The PDK used here is IHP SG13G2 with a modified .lib file: the timing, capacitance and power values were changed, while the .lef, .gds and wire RC files are unchanged. All results below are for the modified .lib, and differ from what the original PDK gives.

[src/rtl/tv_mem.sv]
// Vector storage: one synchronous write port and one asynchronous read port.
// Writes land on the next clk edge, reads are combinational; there is no backpressure.
module tv_mem #(
  parameter int W      = 24,
  parameter int DEPTH  = 16,
  parameter int ADDR_W = 4
) (
  input  logic              clk,
  input  logic              we,
  input  logic [ADDR_W-1:0] waddr,
  input  logic [W-1:0]      wdata,
  input  logic [ADDR_W-1:0] raddr,
  output logic [W-1:0]      rdata
);

  logic [W-1:0] mem [DEPTH];

  // Out-of-range addresses (DEPTH not a power of two) are dropped
  always_ff @(posedge clk) begin
    if (we && (int'(waddr) < DEPTH)) mem[waddr] <= wdata;
  end

  assign rdata = mem[raddr];

endmodule

[config.mk]
export PLATFORM = ihp-sg13g2
export DESIGN_NAME = tv_mem
export DESIGN_NICKNAME = d
export VERILOG_FILES = /design/src/rtl/tv_mem.sv
export SDC_FILE = /design/constraint.sdc
export NUM_CORES = 1
export LEC_CHECK = 0
export ABC_AREA = 1
export BUFFER_PORTS_ARGS = -buffer_cell sg13g2_buf_4
export CAP_MARGIN = 20
export CORE_ASPECT_RATIO = 0.6
export CORE_MARGIN = 20
export CORE_UTILIZATION = 25
export CTS_CLUSTER_DIAMETER = 150
export DETAILED_ROUTE_END_ITERATION = 8
export LIB_FILES = /design/modified/sg13g2_stdcell_typ_1p20V_25C.lib
export PLACE_DENSITY = 0.49
export SLEW_MARGIN = 10
export SYNTH_ARGS = -nofsm -noshare
export SYNTH_HDL_FRONTEND = slang
export SYNTH_SLANG_ARGS = --single-unit
[constraint.sdc]
create_clock -name clk -period 1.26 [get_ports clk]
set_clock_uncertainty 0.2 [all_clocks]
set_input_delay 0.189 -clock clk [delete_from_list [all_inputs] [get_ports clk]]
set_output_delay 0.189 -clock clk [all_outputs]
set_load 0.005 [all_outputs]
[ihp-sg13g2_excerpts/config.mk]
# Excerpt of ihp-sg13g2/config.mk
# The design's config.mk overrides what is set with ?=.
export DONT_USE_CELLS += \
sg13g2_lgcp_1 \
sg13g2_sighold \
sg13g2_slgcp_1 \
sg13g2_dfrbp_2
export MIN_ROUTING_LAYER    ?= Metal2
export MAX_ROUTING_LAYER    ?= Metal5
[ihp-sg13g2_excerpts/tech.lef]
# Excerpt of ihp-sg13g2/lef/sg13g2_tech.lef
LAYER Metal1
  TYPE ROUTING ;
  DIRECTION HORIZONTAL ;
  PITCH 0.42 ;
  WIDTH 0.16 ;
END Metal1
LAYER Metal2
  TYPE ROUTING ;
  DIRECTION VERTICAL ;
  PITCH 0.48 ;
  WIDTH 0.20 ;
END Metal2
LAYER Metal3
  TYPE ROUTING ;
  DIRECTION HORIZONTAL ;
  PITCH 0.42 ;
  WIDTH 0.20 ;
END Metal3
LAYER Metal4
  TYPE ROUTING ;
  DIRECTION VERTICAL ;
  PITCH 0.48 ;
  WIDTH 0.20 ;
END Metal4
LAYER Metal5
  TYPE ROUTING ;
  DIRECTION HORIZONTAL ;
  PITCH 0.42 ;
  WIDTH 0.20 ;
END Metal5
# Excerpt of ihp-sg13g2/lef/sg13g2_stdcell.lef
SITE CoreSite
  CLASS CORE ;
  SIZE 0.48 BY 3.78 ;
END CoreSite
[ihp-sg13g2_excerpts/setRC.tcl]
# Excerpt of ihp-sg13g2/setRC.tcl
# Resistance in kohm and capacitance in pF, per um of wire. Final timing uses extracted values instead.
set_layer_rc -layer Metal2 -resistance 2.53519E-03 -capacitance 1.69121E-04
set_layer_rc -layer Metal3 -resistance 1.54329E-03 -capacitance 1.82832E-04
set_layer_rc -layer Metal4 -resistance 6.31424E-04 -capacitance 1.66454E-04
set_layer_rc -layer Metal5 -resistance 6.84051E-04 -capacitance 8.57431E-05
set_wire_rc -signal -resistance 2.07259E-03 -capacitance 1.73072E-04
set_wire_rc -clock -resistance 2.48603E-03 -capacitance 1.44812E-04
[ihp-sg13g2_excerpts/modified/cells.lib]
/* Modified .lib (not the original IHP SG13G2 values) */
/* Excerpt of the modified library that the flow read. Cells: for some kinds of gate, the type with
   the most total area after synthesis of the first run. Some cells of the worst setup path after
   layout of the first run are included. Delay tables are given for some arcs of that path, cut to
   the rows and columns near its slews and loads. Further tables are examples, with their first few
   index points only. Everything else is left out. */
/* /design/modified/sg13g2_stdcell_typ_1p20V_25C.lib (modified) */
library (sg13g2_stdcell_typ_1p20V_25C) {
  delay_model : table_lookup;
  capacitive_load_unit (1,pf);
  leakage_power_unit : "1pW";
  time_unit : "1ns";
  voltage_unit : "1V";
  nom_voltage : 1.2;
  power_lut_template (POWER_7x7ds1) {
    variable_1 : input_transition_time;
    variable_2 : total_output_net_capacitance;
  }
  lu_table_template (TIMING_DELAY_7x7ds1) {
    variable_1 : input_net_transition;
    variable_2 : total_output_net_capacitance;
  }
  power_lut_template (passive_POWER_7x1ds1) {
    variable_1 : input_transition_time;
  }
  cell (sg13g2_a21oi_1) {
    area : 9.072;
    cell_leakage_power : 122.49;
    pin (Y) {
      direction : "output";
      function : "!((A1*A2)+B1)";
      timing () {
        related_pin : "A1";
        timing_sense : negative_unate;
        timing_type : combinational;
        cell_rise (TIMING_DELAY_7x7ds1) {
          index_1 ("0.0186, 0.0966, 0.174");
          index_2 ("0.001, 0.0234, 0.039");
          values ( \
            "0.0647361, 0.24661, 0.370856", \
            "0.100254, 0.291404, 0.416234", \
            "0.119697, 0.329064, 0.455483" \
          );
        }
      }
      internal_power () {
        related_pin : "B1";
        rise_power (POWER_7x7ds1) {
          index_1 ("0.0186, 0.0966, 0.174");
          index_2 ("0.001, 0.0234, 0.039");
          values ( \
            "0.00158744, 0.00190417, 0.00187495", \
            "0.00154536, 0.00172801, 0.00176201", \
            "0.00165437, 0.00167382, 0.00171594" \
          );
        }
      }
    }
    pin (A1) {
      direction : "input";
      capacitance : 0.00397837;
    }
    pin (A2) {
      direction : "input";
      capacitance : 0.00402533;
    }
    pin (B1) {
      direction : "input";
      capacitance : 0.00379934;
    }
  }
  cell (sg13g2_buf_16) {
    area : 45.36;
    pin (X) {
      direction : "output";
      function : "A";
      timing () {
        related_pin : "A";
        timing_sense : positive_unate;
        timing_type : combinational;
        cell_fall (TIMING_DELAY_7x7ds1) {
          index_1 ("0.0186, 0.0966");
          index_2 ("0.001, 0.3744, 0.624");
          values ( \
            "0.0561794, 0.115308, 0.147128", \
            "0.0891397, 0.14942, 0.181161" \
          );
        }
      }
    }
    pin (A) {
      direction : "input";
      capacitance : 0.0206304;
    }
  }
  cell (sg13g2_buf_4) {
    area : 14.5152;
    pin (X) {
      direction : "output";
      function : "A";
      timing () {
        related_pin : "A";
        timing_sense : positive_unate;
        timing_type : combinational;
        cell_rise (TIMING_DELAY_7x7ds1) {
          index_1 ("0.0186, 0.0966");
          index_2 ("0.001, 0.0936");
          values ( \
            "0.0630678, 0.13036", \
            "0.10018, 0.168525" \
          );
        }
      }
    }
    pin (A) {
      direction : "input";
      capacitance : 0.0044796;
    }
  }
  cell (sg13g2_buf_8) {
    area : 23.5872;
    cell_leakage_power : 692.69;
    pin (X) {
      direction : "output";
      function : "A";
      timing () {
        related_pin : "A";
        timing_sense : positive_unate;
        timing_type : combinational;
        cell_rise (TIMING_DELAY_7x7ds1) {
          index_1 ("0.0186, 0.0966");
          index_2 ("0.001, 0.1872");
          values ( \
            "0.0497247, 0.114553", \
            "0.0833739, 0.149249" \
          );
        }
      }
    }
    pin (A) {
      direction : "input";
      capacitance : 0.0103646;
    }
  }
  cell (sg13g2_dfrbpq_1) {
    area : 48.9888;
    cell_leakage_power : 607.514;
    pin (Q) {
      direction : "output";
      function : "IQ";
      timing () {
        related_pin : "CLK";
        timing_sense : non_unate;
        timing_type : rising_edge;
        cell_rise (TIMING_DELAY_7x7ds1) {
          index_1 ("0.0186, 0.0966, 0.174");
          index_2 ("0.001, 0.0234, 0.039");
          values ( \
            "0.142244, 0.201616, 0.241034", \
            "0.176434, 0.236329, 0.275852", \
            "0.199792, 0.259578, 0.299091" \
          );
        }
      }
    }
    pin (CLK) {
      direction : "input";
      capacitance : 0.00285277;
      internal_power () {
        rise_power (passive_POWER_7x1ds1) {
          index_1 ("0.0186, 0.0966, 0.174");
          values ( \
            "0.00706995, 0.00682272, 0.00683962" \
          );
        }
      }
    }
    pin (D) {
      direction : "input";
      capacitance : 0.00146221;
    }
    pin (RESET_B) {
      direction : "input";
      capacitance : 0.00523926;
    }
    ff (IQ,IQN) {
      clear : "RESET_B'";
      clocked_on : "CLK";
      next_state : "D";
    }
  }
  cell (sg13g2_inv_1) {
    area : 5.4432;
    cell_leakage_power : 49.1425;
    pin (Y) {
      direction : "output";
      function : "!(A)";
    }
    pin (A) {
      direction : "input";
      capacitance : 0.00312552;
    }
  }
  cell (sg13g2_inv_16) {
    area : 34.4736;
    pin (Y) {
      direction : "output";
      function : "!(A)";
      timing () {
        related_pin : "A";
        timing_sense : negative_unate;
        timing_type : combinational;
        cell_rise (TIMING_DELAY_7x7ds1) {
          index_1 ("0.0186, 0.0966");
          index_2 ("0.001, 0.3744");
          values ( \
            "0.019583, 0.0910504", \
            "0.0343832, 0.134478" \
          );
        }
      }
    }
    pin (A) {
      direction : "input";
      capacitance : 0.0474593;
    }
  }
  cell (sg13g2_nand2_1) {
    area : 7.2576;
    cell_leakage_power : 93.4324;
    pin (Y) {
      direction : "output";
      function : "!(A*B)";
    }
    pin (A) {
      direction : "input";
      capacitance : 0.00308795;
    }
    pin (B) {
      direction : "input";
      capacitance : 0.00318659;
    }
  }
  cell (sg13g2_nand2_2) {
    area : 10.8864;
    pin (Y) {
      direction : "output";
      function : "!(A*B)";
      timing () {
        related_pin : "B";
        timing_sense : negative_unate;
        timing_type : combinational;
        cell_rise (TIMING_DELAY_7x7ds1) {
          index_1 ("0.0186, 0.0966");
          index_2 ("0.001, 0.0468");
          values ( \
            "0.0307659, 0.112906", \
            "0.0609659, 0.16688" \
          );
        }
        cell_fall (TIMING_DELAY_7x7ds1) {
          index_1 ("0.0966, 0.174");
          index_2 ("0.001, 0.0468");
          values ( \
            "0.0716944, 0.212691", \
            "0.0884079, 0.252129" \
          );
        }
      }
    }
    pin (A) {
      direction : "input";
      capacitance : 0.00598303;
    }
    pin (B) {
      direction : "input";
      capacitance : 0.00611305;
    }
  }
  cell (sg13g2_nor2_1) {
    area : 7.2576;
    cell_leakage_power : 49.7541;
    pin (Y) {
      direction : "output";
      function : "!(A+B)";
      timing () {
        related_pin : "A";
        timing_sense : negative_unate;
        timing_type : combinational;
        cell_rise (TIMING_DELAY_7x7ds1) {
          index_1 ("0.0186, 0.0966, 0.174");
          index_2 ("0.001, 0.0234, 0.039");
          values ( \
            "0.0415284, 0.171188, 0.260069", \
            "0.0649545, 0.202, 0.29118", \
            "0.0776833, 0.228884, 0.319202" \
          );
        }
      }
      internal_power () {
        related_pin : "B";
        rise_power (POWER_7x7ds1) {
          index_1 ("0.0186, 0.0966, 0.174");
          index_2 ("0.001, 0.0234, 0.039");
          values ( \
            "0.00193233, 0.00229375, 0.00229592", \
            "0.00186016, 0.00207464, 0.00210536", \
            "0.00199346, 0.0020555, 0.00207197" \
          );
        }
      }
    }
    pin (A) {
      direction : "input";
      capacitance : 0.00340556;
    }
    pin (B) {
      direction : "input";
      capacitance : 0.00326935;
    }
  }
  cell (sg13g2_o21ai_1) {
    area : 9.072;
    cell_leakage_power : 136.771;
    pin (Y) {
      direction : "output";
      function : "!((A1+A2)*B1)";
      timing () {
        related_pin : "A2";
        timing_sense : negative_unate;
        timing_type : combinational;
        cell_fall (TIMING_DELAY_7x7ds1) {
          index_1 ("0.0186, 0.0966");
          index_2 ("0.001, 0.0234");
          values ( \
            "0.0444343, 0.15105", \
            "0.0706991, 0.190677" \
          );
        }
      }
    }
    pin (A1) {
      direction : "input";
      capacitance : 0.00370871;
    }
    pin (A2) {
      direction : "input";
      capacitance : 0.00367466;
    }
    pin (B1) {
      direction : "input";
      capacitance : 0.00353059;
    }
  }
  cell (sg13g2_tiehi) {
    area : 7.2576;
    cell_leakage_power : 40.6463;
    pin (L_HI) {
      direction : "output";
      function : "1";
    }
  }
}
(results with the modified .lib)
Cells and area after synthesis of the first run, for the excerpt's cell types
{"cell_type": "dfrbpq_1", "n": 384, "area_um2": 18811.7}
{"cell_type": "nor2_1", "n": 748, "area_um2": 5428.7}
{"cell_type": "a21oi_1", "n": 324, "area_um2": 2939.3}
{"cell_type": "buf_8", "n": 105, "area_um2": 2476.7}
{"cell_type": "o21ai_1", "n": 96, "area_um2": 870.9}
{"cell_type": "buf_16", "n": 16, "area_um2": 725.8}
{"cell_type": "nand2_1", "n": 85, "area_um2": 616.9}
{"cell_type": "buf_4", "n": 24, "area_um2": 348.4}
{"cell_type": "inv_1", "n": 31, "area_um2": 168.7}
{"cell_type": "nand2_2", "n": 7, "area_um2": 76.2}
{"cell_type": "tiehi", "n": 1, "area_um2": 7.3}
{"cell_type": "types not in the excerpt (13)", "n": 377, "area_um2": 3803.0}
{"cell_type": "total", "n": 2198, "area_um2": 36273.5}

Cell delays on the worst setup path of the routed design of the first run
Loads are pin plus wire capacitance. Wire resistance can move a delay away from a plain table lookup.
{"block": "layout_path_start", "path_kind": "input to output", "port_arrival_ns": 0.1890}
{"cell_type": "buf_16", "arc": "A to X", "edge_in_out": "fall to fall", "wire_delay_in_ns": 0.0006, "input_transition_ns": 0.0013, "output_load_pF": 0.1155, "cell_delay_ns": 0.0639, "t_out_ns": 0.2535}
{"cell_type": "inv_16", "arc": "A to Y", "edge_in_out": "fall to rise", "wire_delay_in_ns": 0.0057, "input_transition_ns": 0.0343, "output_load_pF": 0.0547, "cell_delay_ns": 0.0335, "t_out_ns": 0.2928}
{"cell_type": "buf_4", "arc": "A to X", "edge_in_out": "rise to rise", "wire_delay_in_ns": 0.0005, "input_transition_ns": 0.0256, "output_load_pF": 0.0332, "cell_delay_ns": 0.0894, "t_out_ns": 0.3826}
{"cell_type": "buf_4", "arc": "A to X", "edge_in_out": "rise to rise", "wire_delay_in_ns": 0.0011, "input_transition_ns": 0.0430, "output_load_pF": 0.0183, "cell_delay_ns": 0.0872, "t_out_ns": 0.4710}
{"cell_type": "buf_2", "arc": "A to X", "edge_in_out": "rise to rise", "wire_delay_in_ns": 0.0003, "input_transition_ns": 0.0316, "output_load_pF": 0.0162, "cell_delay_ns": 0.0762, "t_out_ns": 0.5475}
{"cell_type": "buf_8", "arc": "A to X", "edge_in_out": "rise to rise", "wire_delay_in_ns": 0.0001, "input_transition_ns": 0.0387, "output_load_pF": 0.0288, "cell_delay_ns": 0.0680, "t_out_ns": 0.6156}
{"cell_type": "o21ai_1", "arc": "A2 to Y", "edge_in_out": "rise to fall", "wire_delay_in_ns": 0.0003, "input_transition_ns": 0.0248, "output_load_pF": 0.0040, "cell_delay_ns": 0.0612, "t_out_ns": 0.6771}
{"cell_type": "o21ai_1", "arc": "A2 to Y", "edge_in_out": "fall to rise", "wire_delay_in_ns": 0.0000, "input_transition_ns": 0.0508, "output_load_pF": 0.0113, "cell_delay_ns": 0.1631, "t_out_ns": 0.8402}
{"cell_type": "nand2_2", "arc": "B to Y", "edge_in_out": "rise to fall", "wire_delay_in_ns": 0.0002, "input_transition_ns": 0.1624, "output_load_pF": 0.0077, "cell_delay_ns": 0.1093, "t_out_ns": 0.9497}
{"cell_type": "nand2_2", "arc": "B to Y", "edge_in_out": "fall to rise", "wire_delay_in_ns": 0.0001, "input_transition_ns": 0.0621, "output_load_pF": 0.0058, "cell_delay_ns": 0.0576, "t_out_ns": 1.0074}
{"cell_type": "buf_4", "arc": "A to X", "edge_in_out": "rise to rise", "wire_delay_in_ns": 0.0000, "input_transition_ns": 0.0468, "output_load_pF": 0.0152, "cell_delay_ns": 0.0868, "t_out_ns": 1.0942}
{"block": "layout_capture", "t_arrival_ns": 1.0946, "t_required_ns": 0.8710, "path_slack_ns": -0.2236}

(results with the modified .lib)
==> metrics.log, run 1 <==
INFO  metric top_register = mem
INFO  metric fp-row-count = 77
INFO  metric slew_violations = 0
INFO  metric slew_headroom = 0.8763
INFO  metric endpoint_with_the_worst_hold_slack = mem[4][19]$_DFFE_PP_
INFO  metric min_path_type = in2reg
INFO  metric detailedPlacementHpwl = 62160 um
INFO  metric via_count = 15780
INFO  metric per_instance_average_area_after_synthesis = 16.50 sq um
INFO  metric root_driver = sg13g2_buf_16
INFO  metric postLayoutSetupSlackWorst = -0.2236 ns
INFO  metric worst_r2r_startpoint = mem[12][19]$_DFFE_PP_
INFO  metric insertedDiodeCount = 0
INFO  metric floorplan.die.width = 531.8 um
INFO  metric power_leakage = 4619 nW
INFO  metric power.total = 0.02921 W
INFO  metric clk_path_buf_depth = 3
INFO  metric yosys.area.top_type = sg13g2_dfrbpq_1
INFO  metric design.die.area = 178200 sq um
INFO  metric die-height = 335.1 um
INFO  metric grt_pass1_wl = 121800 um
INFO  metric placedInstanceArea = 42050 sq um
INFO  metric hold_viol_final = 0
INFO  metric detail_route.wl_per_cell = 27.57 um
INFO  metric tritoncts_buffers = 57
INFO  metric worst_ep_required_time = 0.87 ns
INFO  metric antenna_violating_nets_post_route = 0
INFO  metric core = 143100 sq um
INFO  metric worstSkewPairLatency = 0.27 ns
INFO  metric grt_max_degree = 9
INFO  metric drtPass1Iterations = 4
INFO  metric largest_registers = mem: 384 flops
INFO  metric reg2reg_to = mem[12][19]$_DFFE_PP_
INFO  metric achievable-frequency = 0.6740 GHz
INFO  metric synthesis.instances = 2198
INFO  metric tritoncts_num_sinks = 384
INFO  metric routed_wirelength = 81900 um
INFO  metric port_buffers = 57
INFO  metric maximum_fanout_encountered_on_the_critical_timing_path = 5
INFO  metric largest_register_ff_count = 384
INFO  metric setup.reg_to_reg.worst_slack = 0.55 ns
INFO  metric violations = setup timing
INFO  metric drive_gt1_frac = 0.2613
INFO  metric route.detailed.drc = 0
INFO  metric synthTopCellsByCount = sg13g2_nor2_1 (748), sg13g2_dfrbpq_1 (384), sg13g2_a21oi_1 (324)
INFO  metric cp-start-kind = primary input
INFO  metric layout_worst_path_cycle_share = 1.177
INFO  metric worst_pin_slew = 0.3103 ns
INFO  metric nNetsFinal = 3006
INFO  metric post_synth_num_cell_types = 24
INFO  metric initial_core_util = 0.2536
INFO  metric synth_top_cell_area_share = 0.5186
INFO  metric synth_sequential_area_ratio = 0.5186
INFO  metric pwr_density_cell = 612.7 nW/um^2
INFO  metric setup-violations-final = 24
INFO  metric timing.critical_path.arrival = 1.09 ns
INFO  metric max_fanout_violation_count = 0
INFO  metric gr-total-overflow = 0
INFO  metric endpoint_kind = primary output
INFO  metric hold_start = wdata[19]
INFO  metric synth_flop_cell = sg13g2_dfrbpq_1
INFO  metric period_needed = 1.484 ns
INFO  metric critical_path_class = in2out
INFO  metric io_pins = 58
INFO  metric htreeDepth = 3
INFO  metric routed_via_density = 5.314
INFO  metric gp_routability_congestion = 0.4652
INFO  metric n_tap_cell = 0
INFO  metric layout.filler_cells = 9328
INFO  metric final_cell_area = 47680 sq um
INFO  metric synth.cell_area = 36270 sq um
INFO  metric rsz0062_at_grt = yes
INFO  metric areaGrowthSynthToFinish = 31.43%
INFO  metric yosysWarnings = 1
INFO  metric path_clk_slew = 0.02 ns
INFO  metric tritoncts = built
INFO  metric grt_antenna_before_repair = 0
INFO  metric grt_pass1_vias = 17090
INFO  metric vdd_ir_drop_max = 7.042 mV
INFO  metric yosysMostFrequentCell = sg13g2_nor2_1
INFO  metric grt.total_usage = 0.05910
INFO  metric synth.ff_latch_count = 384
INFO  metric status = finished with violations
INFO  metric synth.area.top_cells = sg13g2_dfrbpq_1 (52%), sg13g2_nor2_1 (15%), sg13g2_a21oi_1 (8.1%)
INFO  metric timing.hold.worst_path_depth = 3
INFO  metric worst_r2r_path_depth = 4
INFO  metric max-cap-violations = 0
INFO  metric starting_drt_drc_count = 479
[cell type report]
cell class	count	area, sq um	share of cell area
clock buffers	57	2586	0.05423
inverters	36	277.6	0.005823
multi-input cells	1586	14500	0.3040
flip-flops and latches	384	18860	0.3955
tie cells	384	2787	0.05846
repair buffers	523	8675	0.1820
[cell usage in the layout (no fill, tap or decap), drive strengths merged]
master       netlist  routed
nand2b            14      14
tiehi              1     384
o21ai             96      96
dfrbpq           384     384
nor2b             38      38
nand3              5       5
a21oi            355     355
nor3             207     207
nand3b            11      11
nand2             92      92
nor2             768     768
inv               36      36
dlygate4sd3        0      11
buf              191     569
[power by group]
group          switching (W)  internal [W]  total [W]
registers            0.00110        0.0128     0.0138
clock network        0.00401       0.00659     0.0106
logic                0.00257       0.00219    0.00476
[through the flow]
stage                     setup WS [ns]    util  hold WS [ns]  TNS, ns  cells
after global placement          -0.4167  0.2939       0.08087   -14.71   2867
final                           -0.2236  0.3332       0.07182   -3.885   2970
after floorplan                 0.05090       -       0.06758        0   2581
after global routing            -0.3412  0.3332       0.04021   -6.537   2970
after CTS                       -0.2821  0.3247      0.004535   -5.144   2954
after detailed placement        -0.5466  0.2939       0.08489   -19.04   2868
[cell families after synthesis]
group,synth area share
simple gates,0.2492
buf+inv,0.1145
other cells,0.0002001
compound gates,0.1174
flops,0.5186
[how the worst max path moves through the flow]
stage	start	endpoint	slack [ns]	cells after the start
2_1_floorplan	raddr[2]	rdata[20]	0.05	9
5_1_grt	mem[12][5]$_DFFE_PP_	rdata[5]	-0.34	6
3_3_place_gp	raddr[0]	rdata[5]	-0.42	10
3_5_place_dp	raddr[2]	rdata[2]	-0.55	12
4_1_cts	mem[3][13]$_DFFE_PP_	rdata[13]	-0.28	6
6_report	raddr[0]	rdata[8]	-0.22	11
[what timing repair did]
action,4_1_cts,5_1_grt
gates resized for setup,214,182
hold buffers,11,0
setup buffers,19,18
pin swaps,96,94
hold endpoints to repair,19,0
endpoints found under the setup margin,24,24
[critical path: stages]
cell,delay (ns)
sg13g2_buf_16,0.06
sg13g2_inv_16,0.03
sg13g2_buf_4,0.09
sg13g2_buf_4,0.09
sg13g2_buf_2,0.08
sg13g2_buf_8,0.07
sg13g2_o21ai_1,0.06
sg13g2_o21ai_1,0.16
sg13g2_nand2_2,0.11
sg13g2_nand2_2,0.06
sg13g2_buf_4,0.09
[routing by layer]
metal,wire [um],vias to the layer above,global-route usage
Metal1,-,8687,-
Metal2,38050,7008,0.1175
Metal3,43340,89,0.1181
Metal4,506,0,0
Metal5,0,-,0
Power figures use the tool's default switching activity.
==> run 2, diff against run 1 <==
--- a/config.mk
+++ b/config.mk
@@ -9,7 +9,6 @@
 export BUFFER_PORTS_ARGS = -buffer_cell sg13g2_buf_4
 export CAP_MARGIN = 20
 export CORE_ASPECT_RATIO = 0.6
-export CORE_MARGIN = 20
 export CORE_UTILIZATION = 25
 export CTS_CLUSTER_DIAMETER = 150
 export DETAILED_ROUTE_END_ITERATION = 8
==> constraint.sdc (replaced) <==
create_clock -name clk -period 1.65 [get_ports clk]
set_clock_uncertainty 0.2 [all_clocks]
set_input_delay 0.2475 -clock clk [delete_from_list [all_inputs] [get_ports clk]]
set_output_delay 0.2475 -clock clk [all_outputs]
set_load 0.005 [all_outputs]
(results with the modified .lib)
==> metrics.log, run 2 (synthesized netlist as in run 1, its figures left out) <==
INFO  metric max-cap-violations = 0 (unchanged)
INFO  metric period_needed = 1.561 ns
INFO  metric detailedPlacementHpwl = 61840 um (was 62160 um)
INFO  metric gp_routability_congestion = 0.4557 (was 0.4652)
INFO  metric route.detailed.drc = 0 (unchanged)
INFO  metric port_buffers = 57 (unchanged)
INFO  metric die-height = 330.1 um (was 335.1 um)
INFO  metric slew_violations = 0 (unchanged)
INFO  metric setup-violations-final = 0 (was 24)
INFO  metric largest_register_ff_count = 384 (unchanged)
INFO  metric grt_antenna_before_repair = 0 (unchanged)
INFO  metric insertedDiodeCount = 0 (unchanged)
INFO  metric worst_pin_slew = 0.3450 ns (was 0.3103 ns)
INFO  metric rsz0062_at_grt = yes (unchanged)
INFO  metric power.total = 0.02195 W (was 0.02921 W)
INFO  metric worst_r2r_startpoint = mem[12][23]$_DFFE_PP_ (was mem[12][19]$_DFFE_PP_)
INFO  metric largest_registers = mem: 384 flops (unchanged)
INFO  metric tritoncts = built (unchanged)
INFO  metric final_cell_area = 44650 sq um (was 47680 sq um)
INFO  metric tritoncts_buffers = 57 (unchanged)
INFO  metric layout_worst_path_cycle_share = 0.9463
INFO  metric top_register = mem (unchanged)
INFO  metric routed_via_density = 5.428 (was 5.314)
INFO  metric critical_path_class = in2out (unchanged)
INFO  metric numPlacedInstances = 2811 (was 2868)
INFO  metric initial_core_util = 0.2538 (was 0.2536)
INFO  metric endpoint_kind = primary output (unchanged)
INFO  metric worst_ep_required_time = 1.20 ns (was 0.87 ns)
INFO  metric routed_wirelength = 81240 um (was 81900 um)
INFO  metric pwr_density_cell = 491.7 nW/um^2 (was 612.7 nW/um^2)
INFO  metric most_common_cell_after_layout_fill_and_taps_aside = sg13g2_nor2_1 (unchanged)
INFO  metric tritoncts_num_sinks = 384 (unchanged)
INFO  metric htreeDepth = 3 (unchanged)
INFO  metric final_util = 0.3124 (was 0.3332)
INFO  metric metal2Wirelength = 37820 um (was 38050 um)
INFO  metric drtPass1Iterations = 4 (unchanged)
INFO  metric grt_max_degree = 9 (unchanged)
INFO  metric maximum_fanout_encountered_on_the_critical_timing_path = 8 (was 5)
INFO  metric path_clk_slew = 0.02 ns (about the same)
INFO  metric starting_drt_drc_count = 482 (was 479)
INFO  metric layout.filler_cells = 9458 (was 9328)
INFO  metric power_leakage = 4668 nW (was 4619 nW)
INFO  metric hold_start = wdata[19] (unchanged)
INFO  metric hold_viol_final = 0 (unchanged)
INFO  metric io_pins = 58 (unchanged)
INFO  metric fp-row-count = 77 (unchanged)
INFO  metric design.die.area = 173900 sq um (was 178200 sq um)
INFO  metric wl_metal4 = 412 um (was 506 um)
INFO  metric clk_path_buf_depth = 3 (unchanged)
INFO  metric root_driver = sg13g2_buf_16 (unchanged)
INFO  metric achievable-frequency = 0.6404 GHz
INFO  metric antenna_violating_nets_post_route = 0 (unchanged)
INFO  metric mostFrequentLayoutCells = sg13g2_nor2_1 (703), sg13g2_dfrbpq_1 (384), sg13g2_tiehi (384), sg13g2_a21oi_1 (324), sg13g2_buf_1 (162) (was sg13g2_nor2_1 (664), sg13g2_tiehi (384), sg13g2_dfrbpq_1 (360), sg13g2_a21oi_1 (324), sg13g2_buf_8 (144))
INFO  metric worstSkewPairLatency = 0.27 ns (about the same)
INFO  metric core = 142900 sq um (was 143100 sq um)
INFO  metric cp-start-kind = primary input (unchanged)
INFO  metric gr-total-overflow = 0 (unchanged)
INFO  metric min_path_type = in2reg (unchanged)
INFO  metric areaGrowthSynthToFinish = 23.10% (was 31.43%)
INFO  metric crit_start = raddr[0] (unchanged)
INFO  metric slew_headroom = 0.8624 (was 0.8763)
INFO  metric vdd_ir_drop_max = 8.856 mV (was 7.042 mV)
INFO  metric timing.critical_path.arrival = 1.11 ns (was 1.09 ns)
INFO  metric placedInstanceArea = 40370 sq um (was 42050 sq um)
INFO  metric via_count = 15640 (was 15780)
INFO  metric grt.total_usage = 0.06034 (was 0.05910)
INFO  metric nNetsFinal = 2917 (was 3006)
INFO  metric detailroute.wirelength.metal3 = 43010 um (was 43340 um)
INFO  metric detail_route.wl_per_cell = 28.20 um (was 27.57 um)
INFO  metric max_fanout_violation_count = 0 (unchanged)
INFO  metric grt_pass1_wl = 120400 um (was 121800 um)
INFO  metric drive_gt1_frac = 0.1940 (was 0.2613)
INFO  metric grt_pass1_vias = 16700 (was 17090)
INFO  metric floorplan.die.width = 526.8 um (was 531.8 um)
INFO  metric multiInputGateArea = 14150 sq um (was 14500 sq um)
INFO  metric status = completed (was finished with violations)
INFO  metric final_cell_count_no_fill = 2881 (was 2970)
INFO  metric seq_area = 18810 sq um (was 18860 sq um)
INFO  metric n_tap_cell = 0 (unchanged)
==> run 2: final timing paths <==
kind,to,slack [ns],cells past startpoint
setup / recovery,rdata[19],0.09,11
hold / removal,mem[14][19]$_DFFE_PP_,0.06,3
setup reg to reg,mem[12][23]$_DFFE_PP_,0.99,2
hold reg to reg,mem[0][1]$_DFFE_PP_,0.09,2
==> run 2: per-layer routing <==
metal,GRT usage,up-vias,share of wire
Metal3,0.1181,69,0.53
Metal1,-,8478,-
Metal2,0.1227,7089,0.47
Metal5,0,-,0.000012
Metal4,0,2,0.0051
==> run 2: repair_timing <==
| action | in CTS | in global routing |
|---|---|---|
| resized for setup | 56 | 166 |
| endpoints found under the setup margin | 23 | 24 |
| pin swaps | 15 | 71 |
| setup buffers | 1 | 3 |
| hold endpoints to repair | 13 | 0 |
| hold buffers | 11 | 0 |
==> run 2: through the flow <==
| stage | setup TNS (ns) | worst slack (ns) | hold slack (ns) |
|---|---|---|---|
| 6_report | 0 | 0.08853 | 0.06349 |
| 5_1_grt | -0.2883 | -0.06120 | 0.03382 |
| 3_3_place_gp | -1.893 | -0.1993 | 0.08070 |
| 4_1_cts | -0.01427 | -0.01347 | 0.005500 |
| 2_1_floorplan | 0 | 0.3239 | 0.06758 |
| 3_5_place_dp | -2.659 | -0.2432 | 0.08410 |
==> run 2: report_power, final <==
| group | switching (W) | internal (W) | total [W] |
|---|---|---|---|
| sequential | 0.000794 | 0.00972 | 0.0105 |
| combinational | 0.00187 | 0.00143 | 0.00330 |
| clock | 0.00311 | 0.00503 | 0.00814 |
| total | 0.00577 | 0.0162 | 0.0220 |
==> run 2: cell type report <==
class | count | area share
inverters | 36 | 0.006014
repair buffers | 434 | 0.1356
tie cells | 384 | 0.06241
multi-input cells | 1586 | 0.3168
clock buffers | 57 | 0.05790
flip-flops and latches | 384 | 0.4213
==> run 2: critical path, stage by stage <==
cell and delay, ns:
sg13g2_buf_16 0.06, sg13g2_inv_16 0.05, sg13g2_buf_16 0.07, sg13g2_buf_16 0.07, sg13g2_buf_8 0.06, sg13g2_nor2_2 0.06, sg13g2_nor3_2 0.04, sg13g2_nand3b_1 0.16
sg13g2_nand2_2 0.08, sg13g2_nand2_2 0.10, sg13g2_buf_4 0.09
==> run 3, diff against run 2 <==
==> constraint.sdc (replaced) <==
create_clock -name clk -period 1.5 [get_ports clk]
set_clock_uncertainty 0.2 [all_clocks]
set_input_delay 0.225 -clock clk [delete_from_list [all_inputs] [get_ports clk]]
set_output_delay 0.225 -clock clk [all_outputs]
set_load 0.005 [all_outputs]
(results with the modified .lib)
==> metrics.log, run 3 (synthesized netlist as in run 1, its figures left out) <==
INFO  metric grt_pass1_vias = 16620 (was 16700)
INFO  metric nNetsFinal = 2941 (was 2917)
INFO  metric mostFrequentLayoutCells = sg13g2_nor2_1 (678), sg13g2_tiehi (384), sg13g2_dfrbpq_1 (381), sg13g2_a21oi_1 (324), sg13g2_buf_1 (157) (was sg13g2_nor2_1 (703), sg13g2_dfrbpq_1 (384), sg13g2_tiehi (384), sg13g2_a21oi_1 (324), sg13g2_buf_1 (162))
INFO  metric worst_r2r_path_depth = 3 (was 2)
INFO  metric final_util = 0.3175 (was 0.3124)
INFO  metric port_buffers = 57 (unchanged)
INFO  metric areaGrowthSynthToFinish = 25.09% (was 23.10%)
INFO  metric timing.critical_path.arrival = 1.12 ns (was 1.11 ns)
INFO  metric grt_max_degree = 9 (unchanged)
INFO  metric most_common_cell_after_layout_fill_and_taps_aside = sg13g2_nor2_1 (unchanged)
INFO  metric via_count = 15630 (was 15640)
INFO  metric core = 142900 sq um (unchanged)
INFO  metric detail_route.wl_per_cell = 27.72 um (was 28.20 um)
INFO  metric detailedPlacementHpwl = 61660 um (was 61840 um)
INFO  metric n_tap_cell = 0 (unchanged)
INFO  metric max_fanout_violation_count = 0 (unchanged)
INFO  metric vdd_ir_drop_max = 8.712 mV (was 8.856 mV)
INFO  metric worstSetupEndpoint = rdata[21] (was rdata[19])
INFO  metric gr-total-overflow = 0 (unchanged)
INFO  metric status = finished with violations (was completed)
INFO  metric final_cell_area = 45370 sq um (was 44650 sq um)
INFO  metric worst_pin_slew = 0.2923 ns (was 0.3450 ns)
INFO  metric path_clk_slew = 0.02 ns (about the same)
INFO  metric floorplan.die.width = 526.8 um (unchanged)
INFO  metric achievable-frequency = 0.6482 GHz
INFO  metric drtPass1Iterations = 4 (unchanged)
INFO  metric endpoint_kind = primary output (unchanged)
INFO  metric fp-row-count = 77 (unchanged)
INFO  metric max-cap-violations = 0 (unchanged)
INFO  metric insertedDiodeCount = 0 (unchanged)
INFO  metric layout_worst_path_cycle_share = 1.029
INFO  metric drive_gt1_frac = 0.2079 (was 0.1940)
INFO  metric period_needed = 1.543 ns
INFO  metric die-height = 330.1 um (unchanged)
INFO  metric root_driver = sg13g2_buf_16 (unchanged)
INFO  metric placedInstanceArea = 40600 sq um (was 40370 sq um)
INFO  metric routed_via_density = 5.379 (was 5.428)
INFO  metric reg2reg_to = mem[12][5]$_DFFE_PP_ (was mem[12][23]$_DFFE_PP_)
INFO  metric tritoncts_buffers = 57 (unchanged)
INFO  metric postLayoutSetupSlackWorst = -0.04275 ns (was 0.08853 ns)
INFO  metric initial_core_util = 0.2538 (unchanged)
INFO  metric power_leakage = 4660 nW (was 4668 nW)
INFO  metric starting_drt_drc_count = 475 (was 482)
INFO  metric io_pins = 58 (unchanged)
INFO  metric worst_ep_required_time = 1.07 ns (was 1.20 ns)
INFO  metric largest_register_ff_count = 384 (unchanged)
INFO  metric tritoncts = built (unchanged)
INFO  metric slew_violations = 0 (unchanged)
INFO  metric route.detailed.drc = 0 (unchanged)
INFO  metric tritoncts_num_sinks = 384 (unchanged)
INFO  metric setup-violations-final = 13 (was 0)
INFO  metric design.die.area = 173900 sq um (unchanged)
INFO  metric hold_viol_final = 0 (unchanged)
INFO  metric antenna_violating_nets_post_route = 0 (unchanged)
INFO  metric gp_routability_congestion = 0.4534 (was 0.4557)
INFO  metric clk_path_buf_depth = 3 (unchanged)
INFO  metric worst_r2r_startpoint = mem[12][5]$_DFFE_PP_ (was mem[12][23]$_DFFE_PP_)
INFO  metric violations = setup timing
INFO  metric crit_start = raddr[2] (was raddr[0])
INFO  metric maximum_fanout_encountered_on_the_critical_timing_path = 8 (unchanged)
INFO  metric critical_path_class = in2out (unchanged)
INFO  metric largest_registers = mem: 384 flops (unchanged)
INFO  metric grt_pass1_wl = 119900 um (was 120400 um)
INFO  metric worstSkewPairLatency = 0.27 ns (about the same)
INFO  metric min_path_type = in2reg (unchanged)
INFO  metric slew_headroom = 0.8834 (was 0.8624)
INFO  metric pwr_density_cell = 533.0 nW/um^2 (was 491.7 nW/um^2)
INFO  metric routed_wirelength = 80530 um (was 81240 um)
INFO  metric rsz0062_at_grt = yes (unchanged)
INFO  metric setup.reg_to_reg.worst_slack = 0.82 ns (was 0.99 ns)
INFO  metric top_register = mem (unchanged)
INFO  metric grt.total_usage = 0.05985 (was 0.06034)
INFO  metric grt_antenna_before_repair = 0 (unchanged)
INFO  metric cp-start-kind = primary input (unchanged)
INFO  metric htreeDepth = 3 (unchanged)
[run 3: changes by cell type in the layout (fill, tap and decap cells not counted), moves of 12 or more]
cell	change
sg13g2_nor3_2	-21
sg13g2_nor2_2	+25
sg13g2_nor3_1	+21
sg13g2_nor2_1	-25
sg13g2_buf_2	+12
sg13g2_buf_16	+13
[run 3: worst min path at each step]
stage	start	endpoint	slack [ns]	cells after the start
final	wdata[12]	mem[0][12]$_DFFE_PP_	0.07	3
after global routing	wdata[12]	mem[0][12]$_DFFE_PP_	0.04	3
after CTS	wdata[4]	mem[0][4]$_DFFE_PP_	0.01	3
after detailed placement	mem[0][10]$_DFFE_PP_	mem[0][10]$_DFFE_PP_	0.08	2
after global placement	mem[0][3]$_DFFE_PP_	mem[0][3]$_DFFE_PP_	0.08	2
after floorplan	mem[0][3]$_DFFE_PP_	mem[0][3]$_DFFE_PP_	0.07	2
[run 3: what timing repair did]
action,4_1_cts,5_1_grt
resized for setup,149,109
gates cloned,0,0
setup endpoints to repair,24,24
hold buffers,11,0
pin swaps,77,61
hold endpoints to repair,13,0
setup buffers,9,13
[run 3: cell type report]
cell class	count	area [sq um]
Inverter	36	272.2
Tie cell	384	2787
Sequential cell	384	18820
Timing Repair Buffer	458	6800
Fill cell	9425	97550
Multi-Input combinational cell	1586	14110
Clock buffer	57	2586
[run 3: through the flow]
step	setup TNS [ns]	setup WS [ns]	cells	total power, W	hold WS (ns)
after floorplan	0	0.2189	2581	0.01382	0.06758
after global placement	-3.971	-0.3006	2819	0.01494	0.08388
after detailed placement	-4.063	-0.2817	2819	0.01496	0.08385
after CTS	-1.114	-0.09173	2895	0.02419	0.009933
after global routing	-2.980	-0.1705	2905	0.02539	0.04311
final	-0.2414	-0.04275	2905	0.02418	0.07369
[run 3: per-layer routing]
| layer | up-vias | track usage | wire length, um |
|---|---|---|---|
| Metal3 | 66 | 0.1185 | 42760 |
| Metal5 | - | 0 | 0 |
| Metal2 | 7039 | 0.1199 | 37390 |
| Metal1 | 8521 | - | - |
| Metal4 | 0 | 0 | 380 |
[run 3: where the power goes]
group          total, W  internal (W)  switching, W
logic           0.00371       0.00165       0.00205
registers        0.0116        0.0107      0.000906
clock network   0.00888       0.00554       0.00334
total            0.0242        0.0179       0.00630
[run 3: critical path, cell delays in order]
cell            delay (ns)
sg13g2_buf_16         0.06
sg13g2_buf_8          0.07
sg13g2_buf_16         0.07
sg13g2_buf_4          0.09
sg13g2_buf_1          0.07
sg13g2_nor2_1         0.08
sg13g2_nor3_2         0.05
sg13g2_nor3_1         0.10
sg13g2_nor2_1         0.06
sg13g2_nand2_2        0.05
sg13g2_nand2_2        0.09
sg13g2_buf_4          0.08
